==> config.mk <==
export PLATFORM = asap7
export DESIGN_NAME = waterfall_fb_ctrl
export DESIGN_NICKNAME = d
export VERILOG_FILES = /design/src/rtl/waterfall_pkg.sv /design/src/rtl/waterfall_fb_ctrl_fifo.sv /design/src/rtl/waterfall_fb_ctrl.sv
export SDC_FILE = /design/constraint.sdc
export NUM_CORES = 1
export LEC_CHECK = 0
export BUFFER_PORTS_ARGS = -buffer_cell BUFx3_ASAP7_75t_R
export CAP_MARGIN = 20
export CORE_ASPECT_RATIO = 1.75
export CORE_UTILIZATION = 53
export CORNER = WC
export CTS_CLUSTER_DIAMETER = 25
export CTS_CLUSTER_SIZE = 16
export DETAILED_ROUTE_END_ITERATION = 8
export GPL_ROUTABILITY_DRIVEN = 0
export GPL_TIMING_DRIVEN = 0
export PLACE_DENSITY = 0.75
export SLEW_MARGIN = 30
export SYNTH_ARGS = -nofsm -noshare
export SYNTH_HDL_FRONTEND = slang
export SYNTH_HIERARCHICAL = 1
export SYNTH_MINIMUM_KEEP_SIZE = 0
export SYNTH_SLANG_ARGS = --single-unit
export TNS_END_PERCENT = 1
==> constraint.sdc <==
# times in ps, capacitances in fF
create_clock -name clk -period 1110 [get_ports clk]
set_clock_uncertainty 20 [all_clocks]
set_input_delay 55.5 -clock clk [delete_from_list [all_inputs] [get_ports clk]]
set_output_delay 55.5 -clock clk [all_outputs]
set_load 1 [all_outputs]
==> src/rtl/waterfall_pkg.sv <==
// Shared constants, FSM state type and RAM address helper for the waterfall framebuffer.
// Latency: none, everything here is constant or combinational.
// Backpressure: not applicable.
package waterfall_pkg;

    localparam int COLS   = 320;
    localparam int ROWS   = 240;
    localparam int PIX_W  = 8;
    localparam int ADDR_W = 17;
    localparam int COL_W  = 9;
    localparam int ROW_W  = 8;
    localparam int NPIX   = COLS * ROWS;

    typedef enum logic {
        ST_CLEAR,
        ST_RUN
    } state_t;

    // col + row*320, with the multiply built from two shifts (256 + 64)
    function automatic logic [ADDR_W-1:0] row_addr(input logic [ROW_W-1:0] row,
                                                   input logic [COL_W-1:0] col);
        logic [ADDR_W-1:0] r;
        r = ADDR_W'(row);
        return (r << 8) + (r << 6) + ADDR_W'(col);
    endfunction

endpackage

==> src/rtl/waterfall_fb_ctrl_fifo.sv <==
// Generic synchronous FIFO holding ADC samples until the RAM port is free.
// Latency: an entry pushed in cycle c is visible on dout in cycle c+1.
// Backpressure: push is ignored when full unless a pop happens in the same cycle.
module wf_sample_fifo #(
    parameter int DEPTH = 4,
    parameter int WIDTH = 8
) (
    input  logic             clk,
    input  logic             resetn,
    input  logic             push,
    input  logic             pop,
    input  logic [WIDTH-1:0] din,
    output logic [WIDTH-1:0] dout,
    output logic             full,
    output logic             empty
);

    localparam int AW = $clog2(DEPTH);

    logic [WIDTH-1:0] mem [DEPTH];
    logic [AW:0]      wptr;
    logic [AW:0]      rptr;
    logic             do_push;
    logic             do_pop;

    // Pointers carry one extra wrap bit so full and empty are distinguishable
    assign empty   = (wptr == rptr);
    assign full    = (wptr[AW] != rptr[AW]) && (wptr[AW-1:0] == rptr[AW-1:0]);
    assign do_pop  = pop && !empty;
    assign do_push = push && (!full || do_pop);
    assign dout    = mem[rptr[AW-1:0]];

    // Storage needs no reset; only the pointers define what is valid
    always_ff @(posedge clk) begin
        if (do_push) begin
            mem[wptr[AW-1:0]] <= din;
        end
    end

    // Pointer advance; reset discards all contents
    always_ff @(posedge clk or negedge resetn) begin
        if (!resetn) begin
            wptr <= '0;
            rptr <= '0;
        end else begin
            if (do_push) begin
                wptr <= wptr + (AW+1)'(1);
            end
            if (do_pop) begin
                rptr <= rptr + (AW+1)'(1);
            end
        end
    end

endmodule

==> src/rtl/waterfall_fb_ctrl.sv <==
// Waterfall framebuffer controller: shares one RAM port between LCD scanout and ADC writes (WF_CLEAR_EN adds a zero-fill sweep after reset).
// Latency: x/y in cycle c -> RAM read data in c+1 -> pix_data in c+2; a queued sample is written on the first non-visible cycle.
// Backpressure: scanout always wins; samples wait in a small FIFO, and a sample arriving with the FIFO full and no drain is dropped (sticky overflow).
module waterfall_fb_ctrl
    import waterfall_pkg::*;
#(
    parameter int SAMPLE_W   = 12,
    parameter int FIFO_DEPTH = 4
) (
    input  logic                clk,
    input  logic                resetn,
    input  logic                visible,
    input  logic [COL_W-1:0]    x,
    input  logic [ROW_W-1:0]    y,
    input  logic                frame_start,
    input  logic                sample_valid,
    input  logic [SAMPLE_W-1:0] sample_data,
    output logic [ADDR_W-1:0]   ram_addr,
    output logic [PIX_W-1:0]    ram_wdata,
    output logic                ram_we,
    input  logic [PIX_W-1:0]    ram_rdata,
    output logic [PIX_W-1:0]    pix_data,
    output logic                busy,
    output logic                overflow,
    input  logic                ovf_clr
);

    localparam logic [COL_W-1:0]  COL_LAST = COL_W'(COLS - 1);
    localparam logic [ROW_W-1:0]  ROW_LAST = ROW_W'(ROWS - 1);
    localparam logic [ROW_W:0]    ROWS_X   = (ROW_W+1)'(ROWS);

    state_t            state;
    logic [COL_W-1:0]  wr_col;
    logic [ROW_W-1:0]  wr_row;
    logic [ROW_W-1:0]  wr_row_nxt;
    logic [ROW_W-1:0]  row_base;
    logic [ROW_W:0]    rd_row_sum;
    logic [ROW_W-1:0]  rd_row;
    logic              col_wrap;
    logic              fifo_full;
    logic              fifo_empty;
    logic              fifo_pop;
    logic [PIX_W-1:0]  fifo_dout;
    logic              sample_drop;
    logic              we_int;
    logic              vis_d1;
    logic              unused_lsbs;

    // Only the top PIX_W bits of a sample ever reach the RAM, so only those are queued
    assign unused_lsbs = ^sample_data[SAMPLE_W-PIX_W-1:0];

    // Drain only in RUN and only while scanout is not using the RAM
    assign fifo_pop    = (state == ST_RUN) && !visible && !fifo_empty;
    assign sample_drop = sample_valid && fifo_full && !fifo_pop;

    wf_sample_fifo #(
        .DEPTH (FIFO_DEPTH),
        .WIDTH (PIX_W)
    ) u_fifo (
        .clk    (clk),
        .resetn (resetn),
        .push   (sample_valid),
        .pop    (fifo_pop),
        .din    (sample_data[SAMPLE_W-1 -: PIX_W]),
        .dout   (fifo_dout),
        .full   (fifo_full),
        .empty  (fifo_empty)
    );

    // Display row is offset by row_base so the newest row lands at the bottom
    assign rd_row_sum = {1'b0, y} + {1'b0, row_base};
    assign rd_row     = (rd_row_sum >= ROWS_X) ? ROW_W'(rd_row_sum - ROWS_X)
                                               : rd_row_sum[ROW_W-1:0];

    assign col_wrap   = (wr_col == COL_LAST);
    assign wr_row_nxt = (fifo_pop && col_wrap) ? ((wr_row == ROW_LAST) ? '0 : wr_row + ROW_W'(1))
                                               : wr_row;

`ifdef WF_CLEAR_EN
    logic [ADDR_W-1:0] clr_addr;

    // Clear sweep: one zero write per cycle, then hand the RAM to the sample path
    always_ff @(posedge clk or negedge resetn) begin
        if (!resetn) begin
            state    <= ST_CLEAR;
            busy     <= 1'b1;
            clr_addr <= '0;
        end else begin
            case (state)
                ST_CLEAR: begin
                    if (clr_addr == ADDR_W'(NPIX - 1)) begin
                        state <= ST_RUN;
                        busy  <= 1'b0;
                    end else begin
                        clr_addr <= clr_addr + ADDR_W'(1);
                    end
                end
                default: begin
                    state <= ST_RUN;
                    busy  <= 1'b0;
                end
            endcase
        end
    end
`else
    assign state = ST_RUN;
    assign busy  = 1'b0;
`endif

    // RAM port arbitration: clear sweep, then sample write, otherwise scanout read
    always_comb begin
        ram_addr  = row_addr(rd_row, x);
        ram_wdata = '0;
        we_int    = 1'b0;
`ifdef WF_CLEAR_EN
        if (state == ST_CLEAR) begin
            ram_addr = clr_addr;
            we_int   = 1'b1;
        end else
`endif
        if (fifo_pop) begin
            ram_addr  = row_addr(wr_row, wr_col);
            ram_wdata = fifo_dout;
            we_int    = 1'b1;
        end
    end

    // Hold the write strobe off for as long as reset is asserted
    assign ram_we = we_int && resetn;

    // Write cursor advance and tear-free display base update at frame start
    always_ff @(posedge clk or negedge resetn) begin
        if (!resetn) begin
            wr_col   <= '0;
            wr_row   <= '0;
            row_base <= ROW_W'(1);
        end else begin
            if (fifo_pop) begin
                wr_col <= col_wrap ? '0 : wr_col + COL_W'(1);
            end
            wr_row <= wr_row_nxt;
            if (frame_start) begin
                row_base <= (wr_row_nxt == ROW_LAST) ? '0 : wr_row_nxt + ROW_W'(1);
            end
        end
    end

    // Scanout pipeline: blank the pixel outside the active region and during clear
    always_ff @(posedge clk or negedge resetn) begin
        if (!resetn) begin
            vis_d1   <= 1'b0;
            pix_data <= '0;
        end else begin
            vis_d1   <= visible;
            pix_data <= (vis_d1 && !busy) ? ram_rdata : '0;
        end
    end

    // Sticky drop flag; a drop in the same cycle as a clear wins
    always_ff @(posedge clk or negedge resetn) begin
        if (!resetn) begin
            overflow <= 1'b0;
        end else if (sample_drop) begin
            overflow <= 1'b1;
        end else if (ovf_clr) begin
            overflow <= 1'b0;
        end
    end

endmodule

## After elaboration in Yosys (flattened, before gate mapping)

Memory sizes are Yosys's and may differ from the RTL's.
Index checks and enable logic that the tools add are counted.

| operators by class | value |
|---|---|
| add/subtract/negate cells | 11 |
| $mul | 0 |
| divide/modulo/power cells | 0 |
| magnitude comparators | 1 |
| equality and inequality tests | 6 |
| shifts and indexed selects | 0 |
| multiplexer cells | 13 |
| bitwise gates (word level) | 0 |
| reduce and logical (&&, ||, !) cells | 14 |

Operator list:

| operator | count |
|---|---|
| $mux 8 | 6 |
| $add 16x14->17 | 2 |
| $add 17x9->17 | 2 |
| $mux 17 | 1 |
| $add 8x1->8 const B | 2 |
| $eq 8x8->1 const B | 2 |
| $add 8x8->9 | 1 |
| $add 9x1->9 const B | 1 |
| $eq 9x9->1 const B | 1 |
| $ge 9x8->1 const B | 1 |
| $mux 9 | 1 |
| $logic_and 1x1->1 | 8 |
| $sub 8x8->8 const B | 1 |
| $add 3x1->3 const B | 2 |
| $mux 1 | 5 |
| $logic_not 1->1 | 4 |
| $eq 3x3->1 | 1 |
| $eq 2x2->1 | 1 |
| $reduce_bool 2->1 | 1 |
| $logic_or 1x1->1 | 1 |
| $ne 1x1->1 | 1 |

| word-level totals | value |
|---|---|
| register bits after elaboration | 41 |
| latch bits | 0 |
| memory bits (writable) | 32 |
| bits in read-only memories | 0 |
| bits of input ports | 43 |
| word-level logic and storage cells | 54 |
| memories kept | 1 |

Memory list:

| memory | words | bits a word | read ports | clocked after memory_dff | wr ports | line | RTL |
|---|---|---|---|---|---|---|---|
| u_fifo.mem | 4 | 8 | 1 | 0 | 1 | waterfall_fb_ctrl_fifo.sv:20 | `logic [WIDTH-1:0] mem [DEPTH];` |

## Depth between registers and ports, before layout

Gate-level depths: netlist of the first run.

| logic depth | value |
|---|---|
| depth after elaboration | 8 |
| mapped depth | 19 |
| depth with buffers taken out | 19 |

## By module

The synthesis of the first run kept the hierarchy.

By module, submodules not included:

| module | instances | cells each | area an instance (µm²) |
|---|---|---|---|
| waterfall_fb_ctrl | 1 | 432 | 55.987 |
| wf_sample_fifo | 1 | 226 | 28.431 |

## Worst setup path before layout of the first run

Ideal clock, no wire load.

| timing path | value |
|---|---|
| path kind | register to output |
| start | register row_base[0] |
| end | output port ram_addr[16] |
| arrival | 845.4 ps |
| required time | 1,034.5 ps |
| slack | 189.1 ps |
| stages on the path, launching flop included | 20 |
| cell sequence | DFFASRHQNx1 > INVx1 > AND2x2 > FAx1 > XNOR2x2 > XNOR2x2 > INVx1 > FAx1 > INVx1 > FAx1 > INVx1 > FAx1 > INVx1 > FAx1 > INVx1 > OA221x2 > AO221x1 > AO31x2 > AND3x1 > AO21x2 |

| on the way | value |
|---|---|
| longest elaborated chain between the ends | 6 |

Ends and longest elaborated chain:

| element | line | RTL |
|---|---|---|
| start, declared | waterfall_fb_ctrl.sv:36 | `logic [ROW_W-1:0] row_base;` |
| start signal, assigned | waterfall_fb_ctrl.sv:143 | `row_base <= (wr_row_nxt == ROW_LAST) ? '0 : wr_row_nxt + ROW_W'(1);` |
| $add 8x8->9 * | waterfall_fb_ctrl.sv:71 | `assign rd_row_sum = {1'b0, y} + {1'b0, row_base};` |
| $sub 8x8->8 / $ge 9x8->1 (equally long branches) | waterfall_fb_ctrl.sv:72 | `assign rd_row = (rd_row_sum >= ROWS_X) ? ROW_W'(rd_row_sum - ROWS_X)` |
| $mux 8 * | waterfall_fb_ctrl.sv:72 |  |
| $add 16x14->17 * | waterfall_pkg.sv:24 | `return (r << 8) + (r << 6) + ADDR_W'(col);` |
| $add 17x9->17 * | waterfall_pkg.sv:24 |  |
| $mux 17 * | waterfall_fb_ctrl.sv:121 | `if (fifo_pop) begin` |
| end, declared | waterfall_fb_ctrl.sv:18 | `output logic [ADDR_W-1:0] ram_addr,` |

Every way passes the cells marked *; elsewhere a longest branch is shown, timed or not.

## Final worst setup path of the first run

| timing path | value |
|---|---|
| start | register row_base[1] |
| end | output port ram_addr[16] |

The elaborated chain is that of the path after synthesis.

==> reports/results.tsv, run 1 <==
stage	metric	value	unit
global_routing	largest net degree at the start of global routing	27	
die	chip height	18.70	um
yosys	sequential fraction of the synthesis area	0.2946	
clock_network	cts bufs inserted	9	
worst_setup_path	Crit Path Category	flop to primary output	
worst_hold_path	WHS Endpoint	row_base[7]	
clock_network	maximum root-to-sink buffer count	2	
sta	setup TNS after final layout	0	ps
die	DIE AREA	215.7	um^2
final_layout	commonest non-fill, non-tap cell in the layout	INVx1	
yosys	synth warn	33	
worst_setup_path	Reg2Reg Depth	13	
yosys	Mapped Cells	658	
die	Top Ports	79	
clock_network	Reg clk slew, reported paths	40	ps
detailed_routing	DR WL/cell	1.842	um
worst_setup_path	Critical Path End Type	primary output	
sta	Final min period	1064	ps
power_and_ir_drop	Power Total	0.0005783	W
worst_setup_path	CP Max Fanout	5	
sta	Max Fclk	939.9	MHz
worst_setup_path	Critical Path AT	988	ps
detailed_routing	via count	6205	
worst_setup_path	Reg2Reg Capture Point	row_base[7]	
global_routing	vias in the first global route	6333	
final_layout	ant diodes	0	
final_layout	# nets final	873	
sta	measured slew at the worst slew-check pin	147.9	ps
power_and_ir_drop	Peak VDD IR	3.186	mV
worst_setup_path	r2r startpoint	u_fifo/wptr[0]	
detailed_routing	Total Wirelength	1744	um
worst_setup_path	critical path startpoint category	flop	
worst_hold_path	hold-critical path depth	4	
final_layout	Area Overhead vs Synth	19.93	%
global_routing	total grt overflow	0	
power_and_ir_drop	Leak	1085	nW
sta	Slew Viols, Final	0	
global_routing	M4 Use GR	0.01662	
die	Core Area	156.5	um^2
sta	Hold Vio Cnt, Final	0	
placed_design	Setup WS pre-CTS	84.21	ps
global_routing	first-pass GRT wire length	2826	um
placed_design	Buffers on Ports	73	
sta	Final WS setup	46.08	ps
clock_network	CTS Sinks	73	
sta	worst rel slew slack	0.5378	
die	starting density of the core	0.5393	
worst_setup_path	CP required	1035	ps
global_routing	M3 Usage GRT	0.2636	
worst_hold_path	min-delay worst type	input port to flop	
final_layout	FF/Latch Area	24.87	um^2
yosys	synthesized area per cell	0.1283	um^2
yosys	Synth Flop Type	DFFASRHQNx1	
sta	final period utilization	0.9585	
global_routing	Total GRT Usage	0.09910	
final_layout	share of layout cells above drive strength 1	0.4558	
yosys	post-synthesis async set-or-reset flop share	0.5616	
sta	Finish-stage setup viols	0	
sta	RSZ-0062 raised after global routing	false	
final_layout	Fillers	864	
yosys	post-synthesis register bit count	73	
die	std cell rows	61	
final_layout	most frequent cells in the layout	85 x INVx1, 76 x BUFx3, 72 x BUFx2, 46 x AND3x1	
worst_setup_path	Worst R2R Setup Slack	182	ps
power_and_ir_drop	power per cell area	5712	nW/um^2
global_routing	GR peak layer	M3	
status	outcome	complete, no violations	
yosys	Post-Syn Area	84.42	um^2
placed_design	dpl hpwl	1412	um
yosys	Synth cell types	47	
worst_hold_path	Hold Startpoint	frame_start	
clock_network	CTS tree	done	
detailed_routing	drt first pass iters	3	
job	Max Cap Violations	0	
detailed_routing	Iteration-0 DRC Markers	127	
clock_network	number of H-tree levels	3	
die	die width	11.54	um
detailed_routing	Post-route DRC	0	
clock_network	CTS root buffer	BUFx4	
final_layout	fin util	0.6468	
clock_network	worst-skew pair later-pin latency	93	ps
detailed_routing	vias per inst	6.552	
global_routing	grt M2 use	0.1630	
detailed_routing	Final ANT Viol Nets	0	
final_layout	area of the multi-input gates	51.88	um^2
power breakdown:
group	switching [W]	leakage [nW]	internal (W)
Clock	0.0000219	43.6	0.0000306
Combinational	0.000185	842	0.000223
Sequential	0.0000184	199	0.0000987
worst max-delay path, stage by stage, from the launching register on:
cell and delay (ps):
DFFASRHQNx1 104, INVx1 43, FAx1 54, XNOR2x2 55, XNOR2x2 62, INVx2 29, FAx1 64, INVx1 31
FAx1 39, INVx1 27, FAx1 33, INVx1 39, FAx1 54, INVx1 27, OA221x2 43, AO221x1 63
AO31x2 35, AND3x1 24, AO21x2 38, BUFx3 28
metal layers:
| layer | routed length, um | share of wire |
|---|---|---|
| M6 | 0 | 0 |
| M7 | 0 | 0 |
| M2 | 522 | 0.30 |
| M3 | 1093 | 0.63 |
| M4 | 78 | 0.045 |
| M5 | 49 | 0.028 |
worst max-delay path by stage:
stage | cells past startpoint | from | to | slack, ps
4_1_cts | 19 | row_base[1] | ram_addr[16] | 10
3_3_place_gp | 20 | row_base[0] | ram_addr[16] | 95
2_1_floorplan | 19 | row_base[0] | ram_addr[16] | 189
6_report | 19 | row_base[1] | ram_addr[16] | 46
3_5_place_dp | 20 | row_base[0] | ram_addr[16] | 84
5_1_grt | 19 | row_base[1] | ram_addr[16] | 1
Yosys cell counts (all sizes together), types with 5 or more instances:
master     count  area share
AOI21         10       0.014
INV           86       0.045
OR3           31       0.032
XOR2          17       0.032
XNOR2         43       0.082
NAND2         28       0.031
AO21          63       0.069
OR2           11       0.011
OA22           7       0.012
OA211         20       0.028
NOR3           6       0.011
AND3          46       0.048
DFFHQN        32        0.11
FA            10       0.024
DFFASRHQN     41        0.18
OA21          27       0.033
AND2          42       0.044
BUF           41       0.045
OAI21         13       0.018
OR4            5      0.0060
NOR2          28       0.030
AO22           6      0.0093
OAI22          6       0.010
flip-flops by register name, indices dropped and copies added, names as in the netlist:
register / cells
vis_d1: 1
wr_row: 8
pix_data: 8
wr_col: 9
u_fifo/wptr: 3
u_fifo/mem: 32
row_base: 8
u_fifo/rptr: 3
overflow: 1
area by class of cell:
class / count / area share
tie: 42 / 0.01815
clock buffer: 14 / 0.02117
multi-input combinational: 455 / 0.5124
buffer: 41 / 0.03730
inverter: 86 / 0.03730
tap: 122 / 0.03514
clock inverter: 2 / 0.001728
sequential: 73 / 0.2457
timing repair buffer: 112 / 0.09116
through the flow:
step / hold slack [ps] / instances / cell area (um^2)
2_1_floorplan: -7.342 / 697 / 86.12
3_3_place_gp: 43.60 / 892 / 96.07
3_5_place_dp: 43.73 / 892 / 96.07
4_1_cts: 0.6311 / 945 / 101.1
5_1_grt: 7.028 / 947 / 101.2
6_report: 9.316 / 947 / 101.2
logic make-up after synthesis:
family	share of synthesized area
AO/OA/AOI/OAI	0.2442
XOR/XNOR	0.1145
adder cells (fa/ha/maj)	0.03040
buffers and inverters	0.08929
flip-flops	0.2946
other	0.001554
AND/OR/NAND/NOR	0.2254
timing repair:
item,in CTS,in global routing
resized for setup,0,1
setup buffers,2,1
endpoints found under the setup margin,3,3
pin swaps,1,0
endpoints found under the hold margin,78,1
hold buffers,35,1
Note: power is estimated with default switching activity, not from simulation.
==> run 2: changes to the inputs <==
--- a/config.mk
+++ b/config.mk
@@ -5,7 +5,7 @@
 export SDC_FILE = /design/constraint.sdc
 export NUM_CORES = 1
 export LEC_CHECK = 0
-export BUFFER_PORTS_ARGS = -buffer_cell BUFx3_ASAP7_75t_R
+export BUFFER_PORTS_ARGS = -buffer_cell BUFx4_ASAP7_75t_R
 export CAP_MARGIN = 20
 export CORE_ASPECT_RATIO = 1.75
 export CORE_UTILIZATION = 53
==> constraint.sdc (replaced) <==
# times in ps, capacitances in fF
create_clock -name clk -period 1380 [get_ports clk]
set_clock_uncertainty 20 [all_clocks]
set_input_delay 69 -clock clk [delete_from_list [all_inputs] [get_ports clk]]
set_output_delay 69 -clock clk [all_outputs]
set_load 1 [all_outputs]
==> reports/results.tsv, run 2 (synthesized netlist as in run 1, its figures left out) <==
stage	metric	value	unit	change
clock_network	worst-skew pair later-pin latency	93	ps	about the same
job	Max Cap Violations	0		unchanged
worst_setup_path	Critical Path AT	1067	ps	+79 ps
die	starting density of the core	0.5393		unchanged
final_layout	fin util	0.6411		-0.005682
detailed_routing	Final ANT Viol Nets	0		unchanged
worst_setup_path	CP required	1291	ps	+256 ps
final_layout	most frequent cells in the layout	86 x INVx1, 82 x BUFx4, 46 x BUFx2, 46 x AND3x1		
worst_setup_path	WP depth	20		+1
clock_network	CTS root buffer	BUFx4		
clock_network	maximum root-to-sink buffer count	2		unchanged
final_layout	ant diodes	0		unchanged
worst_setup_path	cells along the critical path	INVx1, AND2x2, FAx1, XNOR2x2, XNOR2x2, INVx1, FAx1, INVx1, FAx1, INVx1, FAx1, INVx1, FAx1, INVx1, OA221x2, AO221x1, AO31x2, AND3x1, AO21x2, BUFx4		
detailed_routing	Total Wirelength	1709	um	-2.0%
power_and_ir_drop	Leak	1076	nW	-0.88%
detailed_routing	vias per inst	6.590		+0.58%
worst_setup_path	Critical Path Max Stage Delay	108	ps	+4 ps
global_routing	Total GRT Usage	0.09834		-0.0007633
global_routing	total grt overflow	0		unchanged
worst_setup_path	Critical Path End	ram_addr[16]		
final_layout	Final Instance Area	100.4	um^2	-0.88%
sta	measured slew at the worst slew-check pin	154.3	ps	+6.372 ps
worst_setup_path	Most common cell on crit path	INVx1		
detailed_routing	DR WL M3	1069	um	-2.2%
placed_design	dpl hpwl	1406	um	-0.47%
worst_setup_path	Crit Path Category	flop to primary output		
sta	setup TNS after final layout	0	ps	unchanged
detailed_routing	WL M2	518	um	-0.77%
worst_setup_path	Critical Path End Type	primary output		
placed_design	Buffers on Ports	73		unchanged
placed_design	Setup WS pre-CTS	332.7	ps	+248.5 ps
die	chip height	18.70	um	unchanged
die	Core Area	156.5	um^2	unchanged
detailed_routing	Iteration-0 DRC Markers	86		-32%
global_routing	first-pass GRT wire length	2797	um	-1.0%
clock_network	cts bufs inserted	9		unchanged
clock_network	CTS tree	done		
sta	RSZ-0062 raised after global routing	false		
global_routing	vias in the first global route	6017		-5.0%
clock_network	number of H-tree levels	3		unchanged
worst_setup_path	Crit. Startpoint	row_base[0]		
sta	Final min period	1156	ps	
final_layout	# nets final	849		-2.7%
worst_setup_path	slowest cell on the critical path	DFFASRHQNx1		
worst_hold_path	min-delay worst type	input port to flop		
sta	Finish-stage setup viols	0		unchanged
detailed_routing	Post-route DRC	0		unchanged
detailed_routing	M4 Routed Length	77	um	-1.3%
final_layout	commonest non-fill, non-tap cell in the layout	INVx1		
power_and_ir_drop	Peak VDD IR	2.174	mV	-32%
worst_setup_path	r2r startpoint	u_fifo/wptr[0]		
die	Top Ports	79		unchanged
power_and_ir_drop	power per cell area	4585	nW/um^2	-20%
sta	Max Fclk	865.0	MHz	
sta	worst rel slew slack	0.5179		-0.01991
clock_network	Reg clk slew, reported paths	40	ps	about the same
sta	Final WS setup	223.9	ps	+177.8 ps
worst_setup_path	critical path startpoint category	flop		
detailed_routing	DR WL/cell	1.852	um	+0.54%
detailed_routing	via count	6083		-2.0%
final_layout	Area Overhead vs Synth	18.88	%	
worst_setup_path	Reg2Reg Capture Point	row_base[7]		
status	outcome	complete, no violations		
detailed_routing	drt first pass iters	4		+1
die	std cell rows	61		unchanged
sta	Slew Viols, Final	0		unchanged
clock_network	CTS resizes	0		unchanged
power_and_ir_drop	Power Total	0.0004601	W	-20%
worst_setup_path	Reg2Reg Depth	13		unchanged
worst_setup_path	delay-heaviest family, CP	adder cells		
die	DIE AREA	215.7	um^2	unchanged
sta	final period utilization	0.8377		
final_layout	share of layout cells above drive strength 1	0.4382		-0.01756
worst_setup_path	Worst R2R Setup Slack	452	ps	+270 ps
worst_setup_path	CP Buf/Inv Count	7		unchanged
placed_design	placed cell area	97.13	um^2	+1.1%
die	die width	11.54	um	unchanged
clock_network	CTS Sinks	73		unchanged
global_routing	largest net degree at the start of global routing	42		+56%
final_layout	flip-flop count of the largest register after layout	32		unchanged
worst_setup_path	CP Max Fanout	5		unchanged
sta	Hold Vio Cnt, Final	0		unchanged
[run 2: power breakdown]
group | internal (W) | switching [W] | total, W
clock network | 0.0000169 | 0.0000194 | 0.0000363
logic | 0.000182 | 0.000147 | 0.000329
registers | 0.0000793 | 0.0000148 | 0.0000943
total | 0.000278 | 0.000181 | 0.000460
[run 2: what timing repair did]
| item | 4_1_cts | 5_1_grt |
|---|---|---|
| hold endpoints to repair | 50 | 0 |
| hold buffers | 15 | 0 |
| setup buffers | 0 | 0 |
[run 2: worst min path at each step]
stage,slack [ps],startpoint,cells after the start,endpoint
3_5_place_dp,70,visible,1,vis_d1
4_1_cts,14,ram_rdata[7],3,pix_data[7]
5_1_grt,12,ram_rdata[7],3,pix_data[7]
2_1_floorplan,6,resetn,0,row_base[0]
6_report,17,ram_rdata[7],3,pix_data[7]
3_3_place_gp,70,visible,1,vis_d1
[run 2: metrics by stage]
step | std cells | hold WS (ps)
detailed placement | 892 | 70.46
finish | 923 | 17.45
global route | 923 | 11.55
floorplan | 697 | 6.158
CTS | 923 | 14.45
global placement | 892 | 70.15
[run 2: worst min-delay path: cells and delay by family]
family | cells | cell delay (ps)
buffers and inverters | 2 | 60
AND/OR/NAND/NOR | 1 | 29
[run 2: layout make-up]
type | instances | area [um^2]
Buffer | 41 | 3.776
Clock buffer | 10 | 1.356
Clock inverter | 6 | 0.7727
Fill cell | 849 | 56.18
Inverter | 86 | 3.762
Multi-Input combinational cell | 455 | 51.88
Sequential cell | 73 | 24.87
Tap cell | 122 | 3.558
Tie cell | 42 | 1.837
Timing Repair Buffer | 88 | 8.544
[run 2: per-layer routing]
metal,vias up,part of all wire,GRT usage
M1,2428,-,-
M3,245,0.63,0.2581
M6,0,0,0
M5,0,0.026,0.02284
M7,-,0,0
M4,57,0.045,0.01644
M2,3353,0.30,0.1682
==> run 3: changes to the inputs <==
--- a/config.mk
+++ b/config.mk
@@ -15,7 +15,7 @@
 export DETAILED_ROUTE_END_ITERATION = 8
 export GPL_ROUTABILITY_DRIVEN = 0
 export GPL_TIMING_DRIVEN = 0
-export PLACE_DENSITY = 0.75
+export PLACE_DENSITY = 0.78
 export SLEW_MARGIN = 30
 export SYNTH_ARGS = -nofsm -noshare
 export SYNTH_HDL_FRONTEND = slang
==> constraint.sdc (replaced) <==
# times in ps, capacitances in fF
create_clock -name clk -period 987 [get_ports clk]
set_clock_uncertainty 20 [all_clocks]
set_input_delay 49.35 -clock clk [delete_from_list [all_inputs] [get_ports clk]]
set_output_delay 49.35 -clock clk [all_outputs]
set_load 1 [all_outputs]
==> reports/results.tsv, run 3 (synthesized netlist as in run 1, its figures left out) <==
stage	metric	value	unit	change
die	die width	11.54	um	unchanged
sta	measured slew at the worst slew-check pin	151.9	ps	-2.405 ps
sta	worst rel slew slack	0.5254		+0.007516
placed_design	Buffers on Ports	73		unchanged
clock_network	CTS root buffer	BUFx4		
worst_setup_path	critical path startpoint category	flop		
sta	Final WS setup	-47.97	ps	-271.9 ps
final_layout	commonest non-fill, non-tap cell in the layout	INVx1		
placed_design	dpl hpwl	1371	um	-2.5%
final_layout	share of layout cells above drive strength 1	0.4608		+0.02259
sta	Hold Vio Cnt, Final	0		unchanged
worst_setup_path	Crit Path Category	flop to primary output		
clock_network	CTS Sinks	73		unchanged
clock_network	CTS tree	done		
die	chip height	18.70	um	unchanged
clock_network	cts bufs inserted	9		unchanged
final_layout	ant diodes	0		unchanged
global_routing	Total GRT Usage	0.1002		+0.001908
sta	Finish-stage setup viols	4		+4
detailed_routing	DR WL/cell	1.825	um	-1.4%
sta	final period utilization	1.049		
sta	Max Fclk	966.2	MHz	
detailed_routing	Post-route DRC	0		unchanged
detailed_routing	Final ANT Viol Nets	0		unchanged
die	Core Area	156.5	um^2	unchanged
clock_network	number of H-tree levels	3		unchanged
die	starting density of the core	0.5393		unchanged
die	DIE AREA	215.7	um^2	unchanged
job	Max Cap Violations	0		unchanged
worst_setup_path	Worst R2R Setup Slack	66	ps	-386 ps
sta	RSZ-0062 raised after global routing	true		
worst_setup_path	CP required	918	ps	-373 ps
die	std cell rows	61		unchanged
worst_setup_path	Critical Path End	ram_addr[16]		
worst_setup_path	CP Max Fanout	9		+4
detailed_routing	drt first pass iters	4		unchanged
worst_setup_path	Critical Path End Type	primary output		
power_and_ir_drop	Leak	1101	nW	+2.4%
power_and_ir_drop	power per cell area	6344	nW/um^2	+38%
global_routing	total grt overflow	0		unchanged
worst_setup_path	Reg2Reg Capture Point	row_base[7]		
clock_network	maximum root-to-sink buffer count	2		unchanged
global_routing	largest net degree at the start of global routing	41		-2.4%
global_routing	vias in the first global route	6251		+3.9%
final_layout	Area Overhead vs Synth	21.00	%	
final_layout	fin util	0.6526		+0.01146
sta	Final min period	1035	ps	
worst_hold_path	min-delay worst type	input port to flop		
worst_setup_path	Crit. Startpoint	row_base[0]		
sta	Slew Viols, Final	0		unchanged
power_and_ir_drop	Peak VDD IR	3.488	mV	+60%
global_routing	first-pass GRT wire length	2867	um	+2.5%
final_layout	most frequent cells in the layout	85 x INVx1, 80 x BUFx4, 72 x BUFx2, 46 x AND3x1		
clock_network	worst-skew pair later-pin latency	95	ps	+3 ps
clock_network	Reg clk slew, reported paths	41	ps	about the same
final_layout	# nets final	877		+3.3%
detailed_routing	Total Wirelength	1736	um	+1.6%
status	failing checks	negative setup slack		
detailed_routing	via count	6236		+2.5%
worst_setup_path	r2r startpoint	u_fifo/wptr[0]		
power_and_ir_drop	Power Total	0.0006481	W	+41%
detailed_routing	vias per inst	6.557		-0.50%
detailed_routing	Iteration-0 DRC Markers	85		-1.2%
die	Top Ports	79		unchanged
status	outcome	complete, but fails checks		
worst_setup_path	Critical Path AT	966	ps	-101 ps
worst_setup_path	Reg2Reg Depth	13		unchanged
final_layout	flip-flop count of the largest register after layout	32		unchanged
==> run 3: cell types whose count changed in the layout (fill, tap and decap cells not counted), moves of 2 or more <==
cell / change
BUFx6f: +3
INVx3: +3
INVx5: -2
BUFx2: +26
BUFx4: -2
==> run 3: per-layer routing <==
layer	GRT usage	wire length [um]	vias up
M7	0	0	-
M6	0	0	0
M5	0.02894	59	0
M4	0.01921	80	63
M3	0.2559	1060	235
M2	0.1730	536	3453
M1	-	-	2485
==> run 3: worst max-delay path, cell delays in order (launching register included) <==
cell         delay [ps]
DFFASRHQNx1          95
INVx1                21
AND2x2               34
FAx1                 50
INVx1                33
OA211x2              74
OA31x2               47
OA22x2               62
AND3x1               35
OR4x1                60
AO211x2              47
FAx1                 49
INVx1                27
OA221x2              43
AO221x1              62
AO31x2               36
AND3x1               25
AO21x2               40
BUFx6f               26
==> run 3: power by group <==
group	internal, W	switching (W)	total [W]
registers	0.000111	0.0000207	0.000132
clock network	0.0000181	0.0000249	0.0000430
logic	0.000265	0.000207	0.000473
total	0.000394	0.000253	0.000648
==> run 3: worst min-delay path by stage <==
stage                    startpoint               end  slack (ps)  cells after the start
finish               sample_data[4]  u_fifo/mem[1][0]           3                      3
global route         sample_data[4]  u_fifo/mem[0][0]         0.2                      3
CTS                 sample_data[11]  u_fifo/mem[0][7]        0.02                      3
detailed placement          visible            vis_d1          51                      1
global placement            visible            vis_d1          51                      1
floorplan                    resetn       row_base[0]         -13                      0
==> run 3: cell type report <==
class | count | area, um^2
timing repair buffer | 117 | 10.82
tap | 122 | 3.558
buffer | 40 | 3.762
tie | 42 | 1.837
clock buffer | 11 | 1.166
fill | 859 | 54.38
multi-input combinational | 455 | 51.95
clock inverter | 5 | 0.3937
sequential | 73 | 24.87
inverter | 86 | 3.791
==> run 3: per-stage QoR <==
| step | instance area [um^2] | worst slack [ps] | TNS [ps] | hold slack (ps) | instances |
|---|---|---|---|---|---|
| floorplan | 86.12 | 72.23 | 0 | -13.49 | 697 |
| global placement | 97.13 | -37.53 | -91.17 | 50.67 | 892 |
| detailed placement | 97.13 | -50.83 | -129.0 | 50.68 | 892 |
| CTS | 101.6 | -67.19 | -208.2 | 0.01908 | 944 |
| global route | 102.1 | -81.93 | -317.2 | 0.1733 | 951 |
| finish | 102.1 | -47.97 | -133.2 | 3.299 | 951 |
==> run 3: timing repair <==
item | CTS | global route
hold buffers | 32 | 3
setup endpoints to repair | 6 | 6
hold endpoints to repair | 60 | 6
pin swaps | 13 | 12
setup buffers | 5 | 4
